[config.mk]
export PLATFORM = ihp-sg13g2
export DESIGN_NAME = id_ex_stage
export DESIGN_NICKNAME = d
export VERILOG_FILES = /design/src/rtl/mips_defines.sv /design/src/rtl/mips_ctrl_decode.sv /design/src/rtl/id_ex_stage.sv
export SDC_FILE = /design/constraint.sdc
export NUM_CORES = 1
export LEC_CHECK = 0
export CORE_MARGIN = 24
export CORE_UTILIZATION = 65
export CTS_BUF_LIST = sg13g2_buf_4
export CTS_CLUSTER_DIAMETER = 80
export DETAILED_ROUTE_END_ITERATION = 10
export DONT_BUFFER_PORTS = 1
export PLACE_DENSITY = 0.83
export SLEW_MARGIN = 20
export SYNTH_ARGS = -nofsm -noshare
export SYNTH_HDL_FRONTEND = slang
export SYNTH_SLANG_ARGS = --single-unit
[constraint.sdc]
create_clock -name clk -period 9.1 [get_ports clk]
set_input_delay 1.82 -clock clk [delete_from_list [all_inputs] [get_ports clk]]
set_output_delay 1.82 -clock clk [all_outputs]
set_load 0.01 [all_outputs]
[src/rtl/mips_defines.sv]
// mips_defines: opcode/funct constants, ALU op encodings, ex_ctrl layout and
// immediate-extension selector shared by the decode stage.
package mips_defines;
    localparam logic [5:0] OP_RTYPE = 6'h00, OP_ADDI = 6'h08, OP_ADDIU = 6'h09, OP_SLTI = 6'h0A;
    localparam logic [5:0] OP_ANDI  = 6'h0C, OP_ORI  = 6'h0D, OP_XORI  = 6'h0E, OP_LUI  = 6'h0F;
    localparam logic [5:0] OP_LW    = 6'h23, OP_SW   = 6'h2B, OP_BEQ   = 6'h04, OP_BNE  = 6'h05;
    localparam logic [5:0] F_ADD = 6'h20, F_ADDU = 6'h21, F_SUB = 6'h22, F_SUBU = 6'h23;
    localparam logic [5:0] F_AND = 6'h24, F_OR   = 6'h25, F_XOR = 6'h26, F_NOR  = 6'h27;
    localparam logic [5:0] F_SLT = 6'h2A, F_SLTU = 6'h2B, F_SLL = 6'h00, F_SRL  = 6'h02, F_SRA = 6'h03;
    localparam logic [3:0] ALU_ADD = 4'd0, ALU_SUB = 4'd1, ALU_AND = 4'd2, ALU_OR = 4'd3;
    localparam logic [3:0] ALU_XOR = 4'd4, ALU_NOR = 4'd5, ALU_SLT = 4'd6, ALU_SLTU = 4'd7;
    localparam logic [3:0] ALU_SLL = 4'd8, ALU_SRL = 4'd9, ALU_SRA = 4'd10, ALU_LUI = 4'd11;
    // ex_ctrl = {RegWrite, MemRead, MemWrite, MemtoReg, ALUSrc, Branch, BranchNe, Illegal}
    localparam int CTRL_REGWRITE = 7, CTRL_MEMREAD = 6, CTRL_MEMWRITE = 5, CTRL_MEMTOREG = 4;
    localparam int CTRL_ALUSRC = 3, CTRL_BRANCH = 2, CTRL_BRANCHNE = 1, CTRL_ILLEGAL = 0;
    localparam logic [7:0] C_RTYPE = 8'b1000_0000, C_ALUI = 8'b1000_1000, C_LW  = 8'b1101_1000;
    localparam logic [7:0] C_SW    = 8'b0010_1000, C_BEQ  = 8'b0000_0100, C_BNE = 8'b0000_0010;
    localparam logic [7:0] C_ILL   = 8'b0000_0001;
    typedef enum logic [1:0] {IMM_ZERO, IMM_SEXT, IMM_ZEXT, IMM_LUI} imm_sel_e;
endpackage

[src/rtl/mips_ctrl_decode.sv]
// mips_ctrl_decode: opcode/funct -> control bits, ALU op, immediate form,
// operand usage and destination select. Purely combinational.
module mips_ctrl_decode
    import mips_defines::*;
#(
    parameter int ALUOP_W = 4
) (
    input  logic [5:0]         op_i,
    input  logic [5:0]         funct_i,
    output logic [7:0]         ctrl_o,
    output logic [ALUOP_W-1:0] aluop_o,
    output imm_sel_e           imm_sel_o,
    output logic               uses_rs_o,
    output logic               uses_rt_o,
    output logic               reg_dst_o
);
    logic [3:0] r_alu, alu;
    logic       r_ok, shift;

    always_comb begin
        r_ok  = 1'b1;
        r_alu = ALU_ADD;
        case (funct_i)
            F_ADD, F_ADDU: r_alu = ALU_ADD;
            F_SUB, F_SUBU: r_alu = ALU_SUB;
            F_AND:         r_alu = ALU_AND;
            F_OR:          r_alu = ALU_OR;
            F_XOR:         r_alu = ALU_XOR;
            F_NOR:         r_alu = ALU_NOR;
            F_SLT:         r_alu = ALU_SLT;
            F_SLTU:        r_alu = ALU_SLTU;
            F_SLL:         r_alu = ALU_SLL;
            F_SRL:         r_alu = ALU_SRL;
            F_SRA:         r_alu = ALU_SRA;
            default:       r_ok  = 1'b0;
        endcase
    end

    assign shift   = funct_i inside {F_SLL, F_SRL, F_SRA};
    assign aluop_o = ALUOP_W'(alu);

    always_comb begin
        ctrl_o    = C_ILL;
        alu       = ALU_ADD;
        imm_sel_o = IMM_ZERO;
        uses_rs_o = 1'b1;
        uses_rt_o = 1'b0;
        reg_dst_o = 1'b0;
        case (op_i)
            OP_RTYPE: begin
                ctrl_o    = r_ok ? C_RTYPE : C_ILL;
                alu       = r_alu;
                uses_rs_o = r_ok && !shift;
                uses_rt_o = r_ok;
                reg_dst_o = r_ok;
            end
            OP_ADDI, OP_ADDIU, OP_SLTI: begin
                ctrl_o    = C_ALUI;
                alu       = op_i == OP_SLTI ? ALU_SLT : ALU_ADD;
                imm_sel_o = IMM_SEXT;
            end
            OP_ANDI, OP_ORI, OP_XORI: begin
                ctrl_o    = C_ALUI;
                alu       = op_i == OP_ANDI ? ALU_AND : op_i == OP_ORI ? ALU_OR : ALU_XOR;
                imm_sel_o = IMM_ZEXT;
            end
            OP_LUI: begin
                ctrl_o    = C_ALUI;
                alu       = ALU_LUI;
                imm_sel_o = IMM_LUI;
                uses_rs_o = 1'b0;
            end
            OP_LW, OP_SW: begin
                ctrl_o    = op_i == OP_LW ? C_LW : C_SW;
                imm_sel_o = IMM_SEXT;
                uses_rt_o = op_i == OP_SW;
            end
            OP_BEQ, OP_BNE: begin
                ctrl_o    = op_i == OP_BEQ ? C_BEQ : C_BNE;
                alu       = ALU_SUB;
                imm_sel_o = IMM_SEXT;
                uses_rt_o = 1'b1;
            end
            default: uses_rs_o = 1'b0;
        endcase
    end
endmodule

[src/rtl/id_ex_stage.sv]
// id_ex_stage: MIPS32 decode stage and ID/EX register with WB bypass, load-use stall
// and flush. Define ID_STALL_CNT_EN to count load-use stall cycles on stall_count.
module id_ex_stage
    import mips_defines::*;
#(
    parameter int DATA_W  = 32,
    parameter int ALUOP_W = 4
) (
    input  logic               clk,
    input  logic               reset,
    input  logic               if_id_valid,
    input  logic [31:0]        if_id_instr,
    input  logic [31:0]        if_id_pc4,
    output logic [4:0]         ReadRegister1,
    output logic [4:0]         ReadRegister2,
    input  logic [DATA_W-1:0]  ReadData1,
    input  logic [DATA_W-1:0]  ReadData2,
    input  logic               wb_RegWrite,
    input  logic [4:0]         wb_WriteRegister,
    input  logic [DATA_W-1:0]  wb_WriteData,
    input  logic               flush,
    output logic               stall,
    output logic               ex_valid,
    output logic [31:0]        ex_pc4,
    output logic [DATA_W-1:0]  ex_rs_data,
    output logic [DATA_W-1:0]  ex_rt_data,
    output logic [DATA_W-1:0]  ex_imm,
    output logic [4:0]         ex_rs,
    output logic [4:0]         ex_rt,
    output logic [4:0]         ex_dst,
    output logic [4:0]         ex_shamt,
    output logic [7:0]         ex_ctrl,
    output logic [ALUOP_W-1:0] ex_aluop,
    output logic [31:0]        stall_count
);
    logic [4:0]         rs, rt, dst_d;
    logic [15:0]        imm16;
    logic [7:0]         dec_ctrl, ctrl_d, ctrl_q;
    logic [ALUOP_W-1:0] dec_aluop, aluop_q;
    imm_sel_e           imm_sel;
    logic               uses_rs, uses_rt, reg_dst, haz, cap, valid_d, valid_q;
    logic [DATA_W-1:0]  rs_data_d, rt_data_d, imm_d, rs_data_q, rt_data_q, imm_q;
    logic [31:0]        pc4_q;
    logic [4:0]         rs_q, rt_q, dst_q, shamt_q;

    assign rs    = if_id_instr[25:21];
    assign rt    = if_id_instr[20:16];
    assign imm16 = if_id_instr[15:0];
    assign ReadRegister1 = rs;
    assign ReadRegister2 = rt;

    mips_ctrl_decode #(.ALUOP_W(ALUOP_W)) u_dec (
        .op_i      (if_id_instr[31:26]),
        .funct_i   (if_id_instr[5:0]),
        .ctrl_o    (dec_ctrl),
        .aluop_o   (dec_aluop),
        .imm_sel_o (imm_sel),
        .uses_rs_o (uses_rs),
        .uses_rt_o (uses_rt),
        .reg_dst_o (reg_dst)
    );

    // Same-cycle WB write wins over the stale regfile read; $0 is never forwarded.
    assign rs_data_d = (wb_RegWrite && wb_WriteRegister != 5'd0 && wb_WriteRegister == rs) ? wb_WriteData : ReadData1;
    assign rt_data_d = (wb_RegWrite && wb_WriteRegister != 5'd0 && wb_WriteRegister == rt) ? wb_WriteData : ReadData2;
    assign dst_d     = reg_dst ? if_id_instr[15:11] : rt;
    assign imm_d     = imm_sel == IMM_SEXT ? {{(DATA_W-16){imm16[15]}}, imm16}
                     : imm_sel == IMM_ZEXT ? {{(DATA_W-16){1'b0}}, imm16}
                     : imm_sel == IMM_LUI  ? {imm16, {(DATA_W-16){1'b0}}} : '0;

    assign haz   = if_id_valid && valid_q && ctrl_q[CTRL_MEMREAD] && rt_q != 5'd0 &&
                   ((uses_rs && rt_q == rs) || (uses_rt && rt_q == rt));
    assign stall = haz && !flush;
    assign cap   = !flush && !haz;

    assign valid_d = cap && if_id_valid;
    assign ctrl_d  = valid_d ? dec_ctrl : '0;

    always_ff @(posedge clk or posedge reset) begin
        if (reset) begin
            valid_q   <= 1'b0;
            ctrl_q    <= '0;
            pc4_q     <= '0;
            rs_data_q <= '0;
            rt_data_q <= '0;
            imm_q     <= '0;
            rs_q      <= '0;
            rt_q      <= '0;
            dst_q     <= '0;
            shamt_q   <= '0;
            aluop_q   <= '0;
        end else begin
            valid_q <= valid_d;
            ctrl_q  <= ctrl_d;
            if (cap) begin
                pc4_q     <= if_id_pc4;
                rs_data_q <= rs_data_d;
                rt_data_q <= rt_data_d;
                imm_q     <= imm_d;
                rs_q      <= rs;
                rt_q      <= rt;
                dst_q     <= dst_d;
                shamt_q   <= if_id_instr[10:6];
                aluop_q   <= dec_aluop;
            end
        end
    end

    assign ex_valid   = valid_q;
    assign ex_ctrl    = ctrl_q;
    assign ex_pc4     = pc4_q;
    assign ex_rs_data = rs_data_q;
    assign ex_rt_data = rt_data_q;
    assign ex_imm     = imm_q;
    assign ex_rs      = rs_q;
    assign ex_rt      = rt_q;
    assign ex_dst     = dst_q;
    assign ex_shamt   = shamt_q;
    assign ex_aluop   = aluop_q;

`ifdef ID_STALL_CNT_EN
    logic [31:0] stall_cnt_q;
    always_ff @(posedge clk or posedge reset) begin
        if (reset) stall_cnt_q <= '0;
        else if (stall) stall_cnt_q <= stall_cnt_q + 32'd1;
    end
    assign stall_count = stall_cnt_q;
`else
    assign stall_count = '0;
`endif
endmodule

==> impl_metrics.json, run 1 <==
{
  "p_leak_uw": 0.527,
  "ys.flop_type": "dfrbpq_1",
  "fmax_mhz": 210,
  "path_max_fanout": 7,
  "fin_crit_sh_pct": 52.4,
  "synth.area.mux_share_pct": 25.8,
  "start_kind": "input pin",
  "clk_latency_ps": 380,
  "core_area_um2": 21400,
  "ant_nets": 0,
  "synth-seq-cells": 160,
  "yosys_warnings": 1,
  "gp_congestion": 0.653,
  "status": "finished, violations left",
  "cts_buffer_depth": 3,
  "io_pins": 374,
  "synth_cell_types": 32,
  "grt_pass1_vias": 5294,
  "cts.htree.levels": 5,
  "violations": "max-fanout violations",
  "cts_hold_buf": 0,
  "final_net_count": 859,
  "cts_tree": "done",
  "cp.required_ps": 7280,
  "ir_drop_mv": 0.909,
  "rows": 38,
  "cts_sinks": 160,
  "skew_ps": 15.6,
  "die_area_um2": 39100,
  "place_hpwl_um": 27400,
  "grt-ovfl-total": 0,
  "worst_slew_pin_slew_ps": 475,
  "syn_area_um2": 14600,
  "setup_viol": 0,
  "die_y_um": 198,
  "yosys.area_share.simple_pct": 6.21,
  "synth-xor-area-share_pct": 2.09,
  "synth_area_leaders": "dfrbpq_1 54%, mux2_1 26%, buf_16 4.4%, buf_1 2.9%, a22oi_1 1.4%",
  "drt-pass1-iter-count": 4,
  "syn_inst": 633,
  "drc": 0,
  "syn_to_final_growth_pct": 0.996,
  "post_cts_resized": 0,
  "finalHoldViolations": 0,
  "n_fill_cell": 877,
  "start_util_pct": 67.9,
  "vias_per_cell": 7.18,
  "grt.total_usage_pct": 10.9,
  "highest_layer": "Metal4",
  "grt_first_pass_wirelength_um": 46200,
  "wl_metal2_um": 16000,
  "yosysTopAreaCell": "dfrbpq_1",
  "synth.avg_cell_area_um2": 23.0,
  "holdCritPathClass": "reg -> reg",
  "rsz0062_at_grt": "no",
  "taps": 0,
  "synth_compound_area_share_pct": 2.78,
  "drv_slew": 0,
  "drv_fanout": 1,
  "dr.first_iter.drc_count": 273,
  "synth_top_area_share_pct": 53.8,
  "numPortBuffers": 0,
  "antenna_cells": 0,
  "routed_wl_um": 32900,
  "yosysSeqAreaShare_pct": 53.8,
  "root_buffer": "buf_4",
  "fin_setup_tns_ps": 0,
  "multiInputGateArea_um2": 5370,
  "synth_comb_area_leader": "multiplexers",
  "metal4_wirelength_um": 983,
  "post-cts-setup-buffers": 0,
  "grt_max_degree": 17,
  "antenna_found_initial": 0,
  "maxCapViolations": 0,
  "path_class": "in -> out",
  "wl_per_cell_um": 47.9,
  "worst_setup_hold_path_clk_slew_ps": 40,
  "final-seq-area_um2": 7840,
  "vias": 4930,
  "worstSetupEndpointType": "output pin",
  "power.density_nw_per_um2": 104,
  "arrival_ps": 2940,
  "drive_above_1_share_pct": 7.42,
  "route.metal3.wl_um": 15900,
  "cts_made_buffers": 49,
  "fin_crit_ps": 4760,
  "utilization_pct": 68.6,
  "slew_headroom_pct": 81.1,
  "die_w_um": 198
}
==> power by group <==
| group | switching (µW) | internal [µW] | total [µW] |
|---|---|---|---|
| logic | 44.3 | 57.4 | 102 |
| registers | 52.3 | 1010 | 1060 |
| clock network | 166 | 196 | 363 |
| total | 262 | 1260 | 1530 |
==> metal layers <==
metal   global-route usage (%)  up-vias
Metal2                    25.6     2458
Metal3                    18.5      101
Metal5                       0        -
Metal4                   0.419        0
Metal1                       -     2371
==> per-stage QoR <==
stage | cells | setup slack, ps | hold WS [ps] | total power, µW | cell area (µm²)
finish | 687 | 4340 | 340 | 1530 | 14700
detailed placement | 638 | 4360 | 335 | 1170 | 14000
floorplan | 664 | 4350 | 299 | 1160 | 14800
global placement | 638 | 4410 | 327 | 1170 | 14000
global route | 687 | 4180 | 372 | 1570 | 14700
CTS | 687 | 4350 | 341 | 1530 | 14700
==> worst max-delay path, stage by stage <==
cell,delay (ps)
nor4_2,260
nand3b_1,220
a21oi_2,260
o21ai_1,190
a21oi_1,190
==> cell usage after synthesis, types with 3 or more instances <==
cell / count
buf_16: 14
nand4_1: 4
buf_4: 3
nand3_1: 9
nand2b_1: 5
dfrbpq_1: 160
and2_1: 20
nor2_1: 8
buf_2: 8
nor4_1: 5
nor2b_1: 8
xor2_1: 11
a21oi_1: 6
nor3_1: 8
inv_1: 23
a22oi_1: 19
mux2_1: 207
nand2_1: 17
and4_1: 4
xnor2_1: 10
o21ai_1: 10
buf_1: 59
==> logic make-up (layout without fill, tap and decap cells) <==
logic type | count (synthesis) | in the layout
and+or+nand+nor | 96 | 96
muxes | 207 | 207
buffers and inverters | 109 | 132
other | 1 | 32
AOI/OAI and AO/OA | 39 | 39
DFF | 160 | 160
xor gates and xnor gates | 21 | 21
==> registers in the layout, summed over array words and instances, names as in the netlist <==
signal and flops:
ex_imm 32, ex_pc4 32, ex_rs_data 32, ex_rt_data 32
ex_ctrl 7, ex_dst 5, ex_rs 5, ex_rt 5
ex_shamt 5, ex_aluop 4, ex_valid 1
==> cell usage in the layout, fill, tap and decap left out, types with 2 or more instances in the layout <==
| master | synthesis | layout |
|---|---|---|
| nor3_1 | 8 | 8 |
| xnor2_1 | 10 | 10 |
| nor2_1 | 8 | 8 |
| nand3b_1 | 2 | 2 |
| and2_1 | 20 | 20 |
| nor2b_1 | 8 | 8 |
| a21oi_1 | 6 | 6 |
| dfrbpq_1 | 160 | 160 |
| a21o_1 | 2 | 2 |
| tielo | 1 | 32 |
| xor2_1 | 11 | 11 |
| nand3_1 | 9 | 9 |
| and4_1 | 4 | 4 |
| nand4_1 | 4 | 4 |
| inv_1 | 23 | 23 |
| nor4_1 | 5 | 5 |
| mux2_1 | 207 | 207 |
| or4_1 | 2 | 2 |
| nand2_1 | 17 | 17 |
| a22oi_1 | 19 | 19 |
| buf_1 | 59 | 60 |
| and3_1 | 2 | 2 |
| o21ai_1 | 10 | 10 |
| nand2b_1 | 5 | 5 |
| buf_4 | 3 | 49 |
==> final timing paths <==
check / from / end / slack, ps / depth (start not counted)
setup / recovery: if_id_instr[30] / stall / 4340 / 5
hold / removal: ex_imm[23] / ex_imm[23] / 340 / 2
setup reg to reg: ex_rt[2] / ex_rs_data[16] / 6370 / 11
hold reg to reg: ex_imm[23] / ex_imm[23] / 340 / 2
max in group asynchronous: reset / ex_pc4[31] / 6210 / 6
min in group asynchronous: reset / ex_rs_data[28] / 1730 / 1
==> layout make-up <==
| cell class | count | share of cell area (%) |
|---|---|---|
| sequential | 160 | 53.3 |
| timing repair buffer | 60 | 2.96 |
| inverter | 23 | 0.851 |
| multi-input combinational | 363 | 36.5 |
| tie | 32 | 1.58 |
| clock buffer | 49 | 4.83 |
No activity file was read; power rests on OpenSTA's default activity.
==> run 2, diff against run 1 <==
--- a/config.mk
+++ b/config.mk
@@ -5,13 +5,14 @@
 export SDC_FILE = /design/constraint.sdc
 export NUM_CORES = 1
 export LEC_CHECK = 0
+export ABC_AREA = 1
 export CORE_MARGIN = 24
-export CORE_UTILIZATION = 65
+export CORE_UTILIZATION = 58
 export CTS_BUF_LIST = sg13g2_buf_4
 export CTS_CLUSTER_DIAMETER = 80
 export DETAILED_ROUTE_END_ITERATION = 10
 export DONT_BUFFER_PORTS = 1
-export PLACE_DENSITY = 0.83
+export PLACE_DENSITY = 0.78
 export SLEW_MARGIN = 20
 export SYNTH_ARGS = -nofsm -noshare
 export SYNTH_HDL_FRONTEND = slang
==> constraint.sdc (replaced) <==
create_clock -name clk -period 3.9 [get_ports clk]
set_input_delay 0.78 -clock clk [delete_from_list [all_inputs] [get_ports clk]]
set_output_delay 0.78 -clock clk [all_outputs]
set_load 0.01 [all_outputs]
==> run 2 against run 1 <==
Against the previous run:
- clock skew is 2.7 ps lower
- critical path depth grew 5
- the flow still finishes with violations (max-fanout violations)
- register-to-register slack worse by 4700 ps
- count of clock-buffer cells in the layout is the same
- largest power group unchanged
- hold slack got worse by 15 ps
- highest routed layer is now Metal5
- sequential power grew 130%
- largest cell class unchanged
- core utilization down 6.2 points
==> impl_metrics.json, run 2 <==
{
  "synth_area_leaders": "dfrbpq_1 51%, nand2_1 18%, nand3_1 10%, o21ai_1 5.2%, buf_1 3.8%",
  "drc": 0,
  "path_max_fanout": 7,
  "netlist_top_cells_count": "393 x nand2_1, 170 x nand3_1, 160 x dfrbpq_1, 89 x o21ai_1, 80 x buf_1",
  "drive_above_1_share_pct": 5.39,
  "die_area_um2": 44500,
  "synth-seq-cells": 160,
  "die_y_um": 211,
  "synth_top_area_share_pct": 50.8,
  "timing.hold.ws_ps": 325,
  "worst_slew_pin_slew_ps": 616,
  "dr.first_iter.drc_count": 428,
  "dpl_cell_area_um2": 15400,
  "final_common_cell": "nand2_1",
  "holdCritPathClass": "reg -> reg",
  "cts_tree": "done",
  "p_leak_uw": 0.690,
  "synth.most_common_cell": "nand2_1",
  "finalPower_uw": 3550,
  "vias": 7266,
  "fin_crit_sh_pct": 70.2,
  "post-cts-setup-buffers": 0,
  "synth.avg_cell_area_um2": 14.3,
  "io_pins": 374,
  "slew_headroom_pct": 75.4,
  "cts_made_buffers": 49,
  "start_kind": "input pin",
  "cts_hold_buf": 0,
  "power.density_nw_per_um2": 220,
  "antenna_found_initial": 0,
  "utilization_pct": 62.4,
  "yosysSeqAreaShare_pct": 50.8,
  "cp.required_ps": 3120,
  "synth_cell_types": 27,
  "routed_wl_um": 38800,
  "final_net_count": 1341,
  "drt-pass1-iter-count": 5,
  "worstSetupEndpointType": "output pin",
  "maxCapViolations": 0,
  "stdcell_area_um2": 16100,
  "fin_crit_ps": 2740,
  "antenna_cells": 0,
  "syn_to_final_growth_pct": 4.58,
  "worst_setup_hold_path_clk_slew_ps": 40,
  "cts.htree.levels": 5,
  "rsz0062_at_grt": "no",
  "setup_viol": 0,
  "core_area_um2": 25800,
  "grt-ovfl-total": 0,
  "grt_max_degree": 17,
  "ir_drop_mv": 5.22,
  "grt_first_pass_wirelength_um": 56100,
  "grt.total_usage_pct": 11.3,
  "die_w_um": 211,
  "rows": 42,
  "drv_slew": 0,
  "taps": 0,
  "grt_pass1_vias": 7292,
  "skew_ps": 12.9,
  "vias_per_cell": 6.22,
  "cts_buffer_depth": 3,
  "root_buffer": "buf_4",
  "syn_area_um2": 15400,
  "post_cts_resized": 0,
  "start_util_pct": 59.7,
  "fmax_mhz": 365,
  "path_class": "in -> out",
  "numPortBuffers": 0,
  "cts_sinks": 160,
  "place_hpwl_um": 32300,
  "clk_latency_ps": 390,
  "ys.flop_type": "dfrbpq_1",
  "yosysTopAreaCell": "dfrbpq_1",
  "finalHoldViolations": 0,
  "final_cell_mix": "393 x nand2_1, 170 x nand3_1, 160 x dfrbpq_1",
  "arrival_ps": 1960,
  "ant_nets": 0,
  "yosys_warnings": 1,
  "drv_fanout": 1,
  "gp_congestion": 0.622,
  "violations": "max-fanout violations",
  "syn_inst": 1077,
  "fin_setup_tns_ps": 0,
  "status": "finished, violations left",
  "wl_per_cell_um": 33.2
}
## run 2: cell count changes after synthesis, sizes merged, moves of 18 or more
cell   change
a22oi     -18
and2      -20
buf       +29
inv       +40
mux2     -207
nand2    +385
nand3    +161
nor2      +25
o21ai     +79
## run 2: final cells by class
type / instances / area (µm²)
Fill cell: 1327 / 9710
Sequential cell: 160 / 7840
Multi-Input combinational cell: 738 / 6070
Timing Repair Buffer: 127 / 924
Clock buffer: 49 / 711
Inverter: 63 / 345
Tie cell: 32 / 232
## run 2: metrics by stage
stage / instances / worst slack (ps)
5_1_grt: 1169 / 1030
4_1_cts: 1169 / 1150
2_1_floorplan: 1108 / 189
6_report: 1169 / 1160
3_5_place_dp: 1120 / 1150
3_3_place_gp: 1120 / 1240
## run 2: worst paths after layout
kind,slack (ps),startpoint,to,depth (start not counted)
setup / recovery,1160,if_id_instr[30],stall,10
hold / removal,330,ex_rs[1],ex_rs[1],2
setup reg to reg,1720,ex_rt[1],ex_imm[27],14
hold reg to reg,330,ex_rs[1],ex_rs[1],2
max in group asynchronous,2240,reset,ex_pc4[10],5
min in group asynchronous,680,reset,ex_aluop[0],1
## run 2: power breakdown
group          total (µW)  internal (µW)  switching [µW]
Combinational         229           83.3             146
Sequential           2450           2350             107
Clock                 868            459             409
## run 2: worst max-delay path, stage by stage
cell	delay (ps)
nor2_2	120
nand3_1	140
nor2b_2	130
nand2_2	120
nand2_1	60
nand2_1	60
nand2_2	50
nand2_2	110
buf_1	180
nor2_1	210
## run 2: cell families after synthesis
kind of cell	count (synthesis)	synth area share, %
other cells	1	0.0471
xor+xnor	20	1.88
simple gates	626	32.1
buf+inv	178	9.72
flops	160	50.8
compound gates	92	5.42
## run 2: layer usage
metal	up-vias	share of wire [%]	track usage, %	routed length (µm)
Metal3	188	47	19.2	18400
Metal1	3681	-	-	-
Metal4	3	3.7	0.695	1420
Metal2	3394	49	25.8	19000
Metal5	-	0.046	0	18
==> run 3, diff against run 2 <==
--- a/config.mk
+++ b/config.mk
@@ -5,14 +5,14 @@
 export SDC_FILE = /design/constraint.sdc
 export NUM_CORES = 1
 export LEC_CHECK = 0
-export ABC_AREA = 1
+export ABC_AREA = 0
 export CORE_MARGIN = 24
-export CORE_UTILIZATION = 58
+export CORE_UTILIZATION = 57
 export CTS_BUF_LIST = sg13g2_buf_4
 export CTS_CLUSTER_DIAMETER = 80
 export DETAILED_ROUTE_END_ITERATION = 10
 export DONT_BUFFER_PORTS = 1
-export PLACE_DENSITY = 0.78
+export PLACE_DENSITY = 0.77
 export SLEW_MARGIN = 20
 export SYNTH_ARGS = -nofsm -noshare
 export SYNTH_HDL_FRONTEND = slang
==> constraint.sdc (replaced) <==
create_clock -name clk -period 2.2 [get_ports clk]
set_input_delay 0.44 -clock clk [delete_from_list [all_inputs] [get_ports clk]]
set_output_delay 0.44 -clock clk [all_outputs]
set_load 0.01 [all_outputs]
==> run 3 against run 2 <==
Against the previous run:
- the flow still finishes with violations (max-fanout violations)
- via count shrank 32%
- critical path type is now reg -> out
- register-to-register slack lost 1300 ps
- critical path depth shrank 5
==> impl_metrics.json, run 3 (synthesis results as in run 1) <==
{
  "worst_slew_pin_slew_ps": 442,
  "drv_fanout": 1,
  "start_util_pct": 58.8,
  "syn_to_final_growth_pct": 1.99,
  "post_cts_resized": 0,
  "final_net_count": 873,
  "power_frac_seq_pct": 69.4,
  "taps": 0,
  "root_buffer": "buf_4",
  "finalHoldViolations": 0,
  "r2r-start": "ex_rt[1]",
  "maxCapViolations": 0,
  "slew_headroom_pct": 82.4,
  "fin_crit_ps": 1970,
  "die_y_um": 208,
  "drc": 0,
  "antenna_cells": 0,
  "rows": 41,
  "path_class": "reg -> out",
  "final-seq-area_um2": 7840,
  "final_cell_mix": "207 x mux2_1, 160 x dfrbpq_1, 60 x buf_1",
  "gp_congestion": 0.632,
  "io_pins": 374,
  "grt-ovfl-total": 0,
  "final_common_cell": "mux2_1",
  "cts_made_buffers": 49,
  "netSwitchingPower_uw": 1100,
  "dr.first_iter.drc_count": 328,
  "place_hpwl_um": 28500,
  "status": "finished, violations left",
  "wl_per_cell_um": 48.4,
  "clockPowerShare_pct": 23.9,
  "fin_crit_sh_pct": 89.3,
  "ant_nets": 0,
  "die_w_um": 208,
  "clk_latency_ps": 400,
  "ir_drop_mv": 4.77,
  "skew_ps": 12.0,
  "fmax_mhz": 509,
  "start_kind": "register",
  "p_int_uw": 5230,
  "post-cts-setup-buffers": 0,
  "worstSetupEndpointType": "output pin",
  "core_area_um2": 24800,
  "vias_per_cell": 7.02,
  "vias": 4924,
  "fin_setup_tns_ps": 0,
  "cts_hold_buf": 0,
  "combinationalPowerShare_pct": 6.8,
  "cts_buffer_depth": 3,
  "n_fill_cell": 1169,
  "die_area_um2": 43200,
  "grt_first_pass_wirelength_um": 47000,
  "hp-start": "if_id_instr[29]",
  "cts_tree": "done",
  "cts.htree.levels": 5,
  "grt_max_degree": 17,
  "numPortBuffers": 0,
  "routed_wl_um": 34000,
  "critPathLaunch": "ex_rt[1]",
  "worst_setup_hold_path_clk_slew_ps": 40,
  "multiInputGateArea_um2": 5370,
  "cts_sinks": 160,
  "p_leak_uw": 0.723,
  "path_max_fanout": 5,
  "setup_viol": 0,
  "drt-pass1-iter-count": 4,
  "drv_slew": 0,
  "cp.required_ps": 1760,
  "rsz0062_at_grt": "no",
  "drive_above_1_share_pct": 9.42,
  "utilization_pct": 60.0,
  "grt_pass1_vias": 5335,
  "swShare_pct": 17.3,
  "arrival_ps": 1530,
  "power.density_nw_per_um2": 426,
  "grt.total_usage_pct": 10.2,
  "holdCritPathClass": "in -> reg",
  "violations": "max-fanout violations",
  "antenna_found_initial": 0
}
==> run 3: cell count changes in the layout (fill, tap and decap cells not counted), moves of 9 or more <==
cell     previous run  this run
a22oi_1             1        19
mux2_1              0       207
buf_1             126        60
and2_1              0        20
nand3_1           170         9
o21ai_1            89        10
inv_1              62        22
nand2_1           393        17
nor2_1             32         8
nand2_2             9         0
buf_2               1        11
==> run 3: power by group through the flow <==
stage,Combinational (µW),Clock (µW),Sequential (µW)
2_1_floorplan,429,0,4350
3_3_place_gp,406,0,4440
3_5_place_dp,418,0,4440
4_1_cts,423,1530,4400
5_1_grt,466,1670,4410
6_report,428,1510,4390
==> run 3: layout make-up <==
type / count / area share, %
timing repair buffer: 74 / 3.90
clock buffer: 49 / 4.79
inverter: 23 / 0.855
multi-input combinational: 363 / 36.2
tie: 32 / 1.56
sequential: 160 / 52.7
==> run 3: critical path, cell delays in order (launching register included) <==
cell,delay (ps)
dfrbpq_1,300
xnor2_1,140
nand3_1,100
nor4_1,220
o21ai_1,160
a21oi_1,210
==> run 3: per-stage QoR <==
stage               total power [µW]  setup WS, ps  hold WS, ps  area (µm²)  cells
floorplan                       4780           164          299       14800    664
global placement                4840           268          327       14100    652
detailed placement              4860           197          336       14100    652
CTS                             6350           199         96.0       14900    701
global route                    6550           107         63.6       14900    701
finish                          6330           235          117       14900    701
==> run 3: worst paths after layout <==
path                                  end  slack (ps)  depth (start not counted)
hold reg to reg                ex_imm[27]         340                          2
min in group asynchronous       ex_pc4[4]         270                          1
max in group asynchronous   ex_rt_data[6]        1280                          4
setup / recovery                    stall         230                          5
setup reg to reg           ex_rt_data[14]         380                          8
hold / removal                 ex_ctrl[6]         120                          1
==> run 3: routing by layer <==
metal | global-route usage (%) | up-vias | routed length, µm
Metal2 | 23.6 | 2406 | 16200
Metal4 | 0.185 | 0 | 947
Metal3 | 17.7 | 116 | 16800
Metal5 | 0 | - | 0
Metal1 | - | 2402 | -
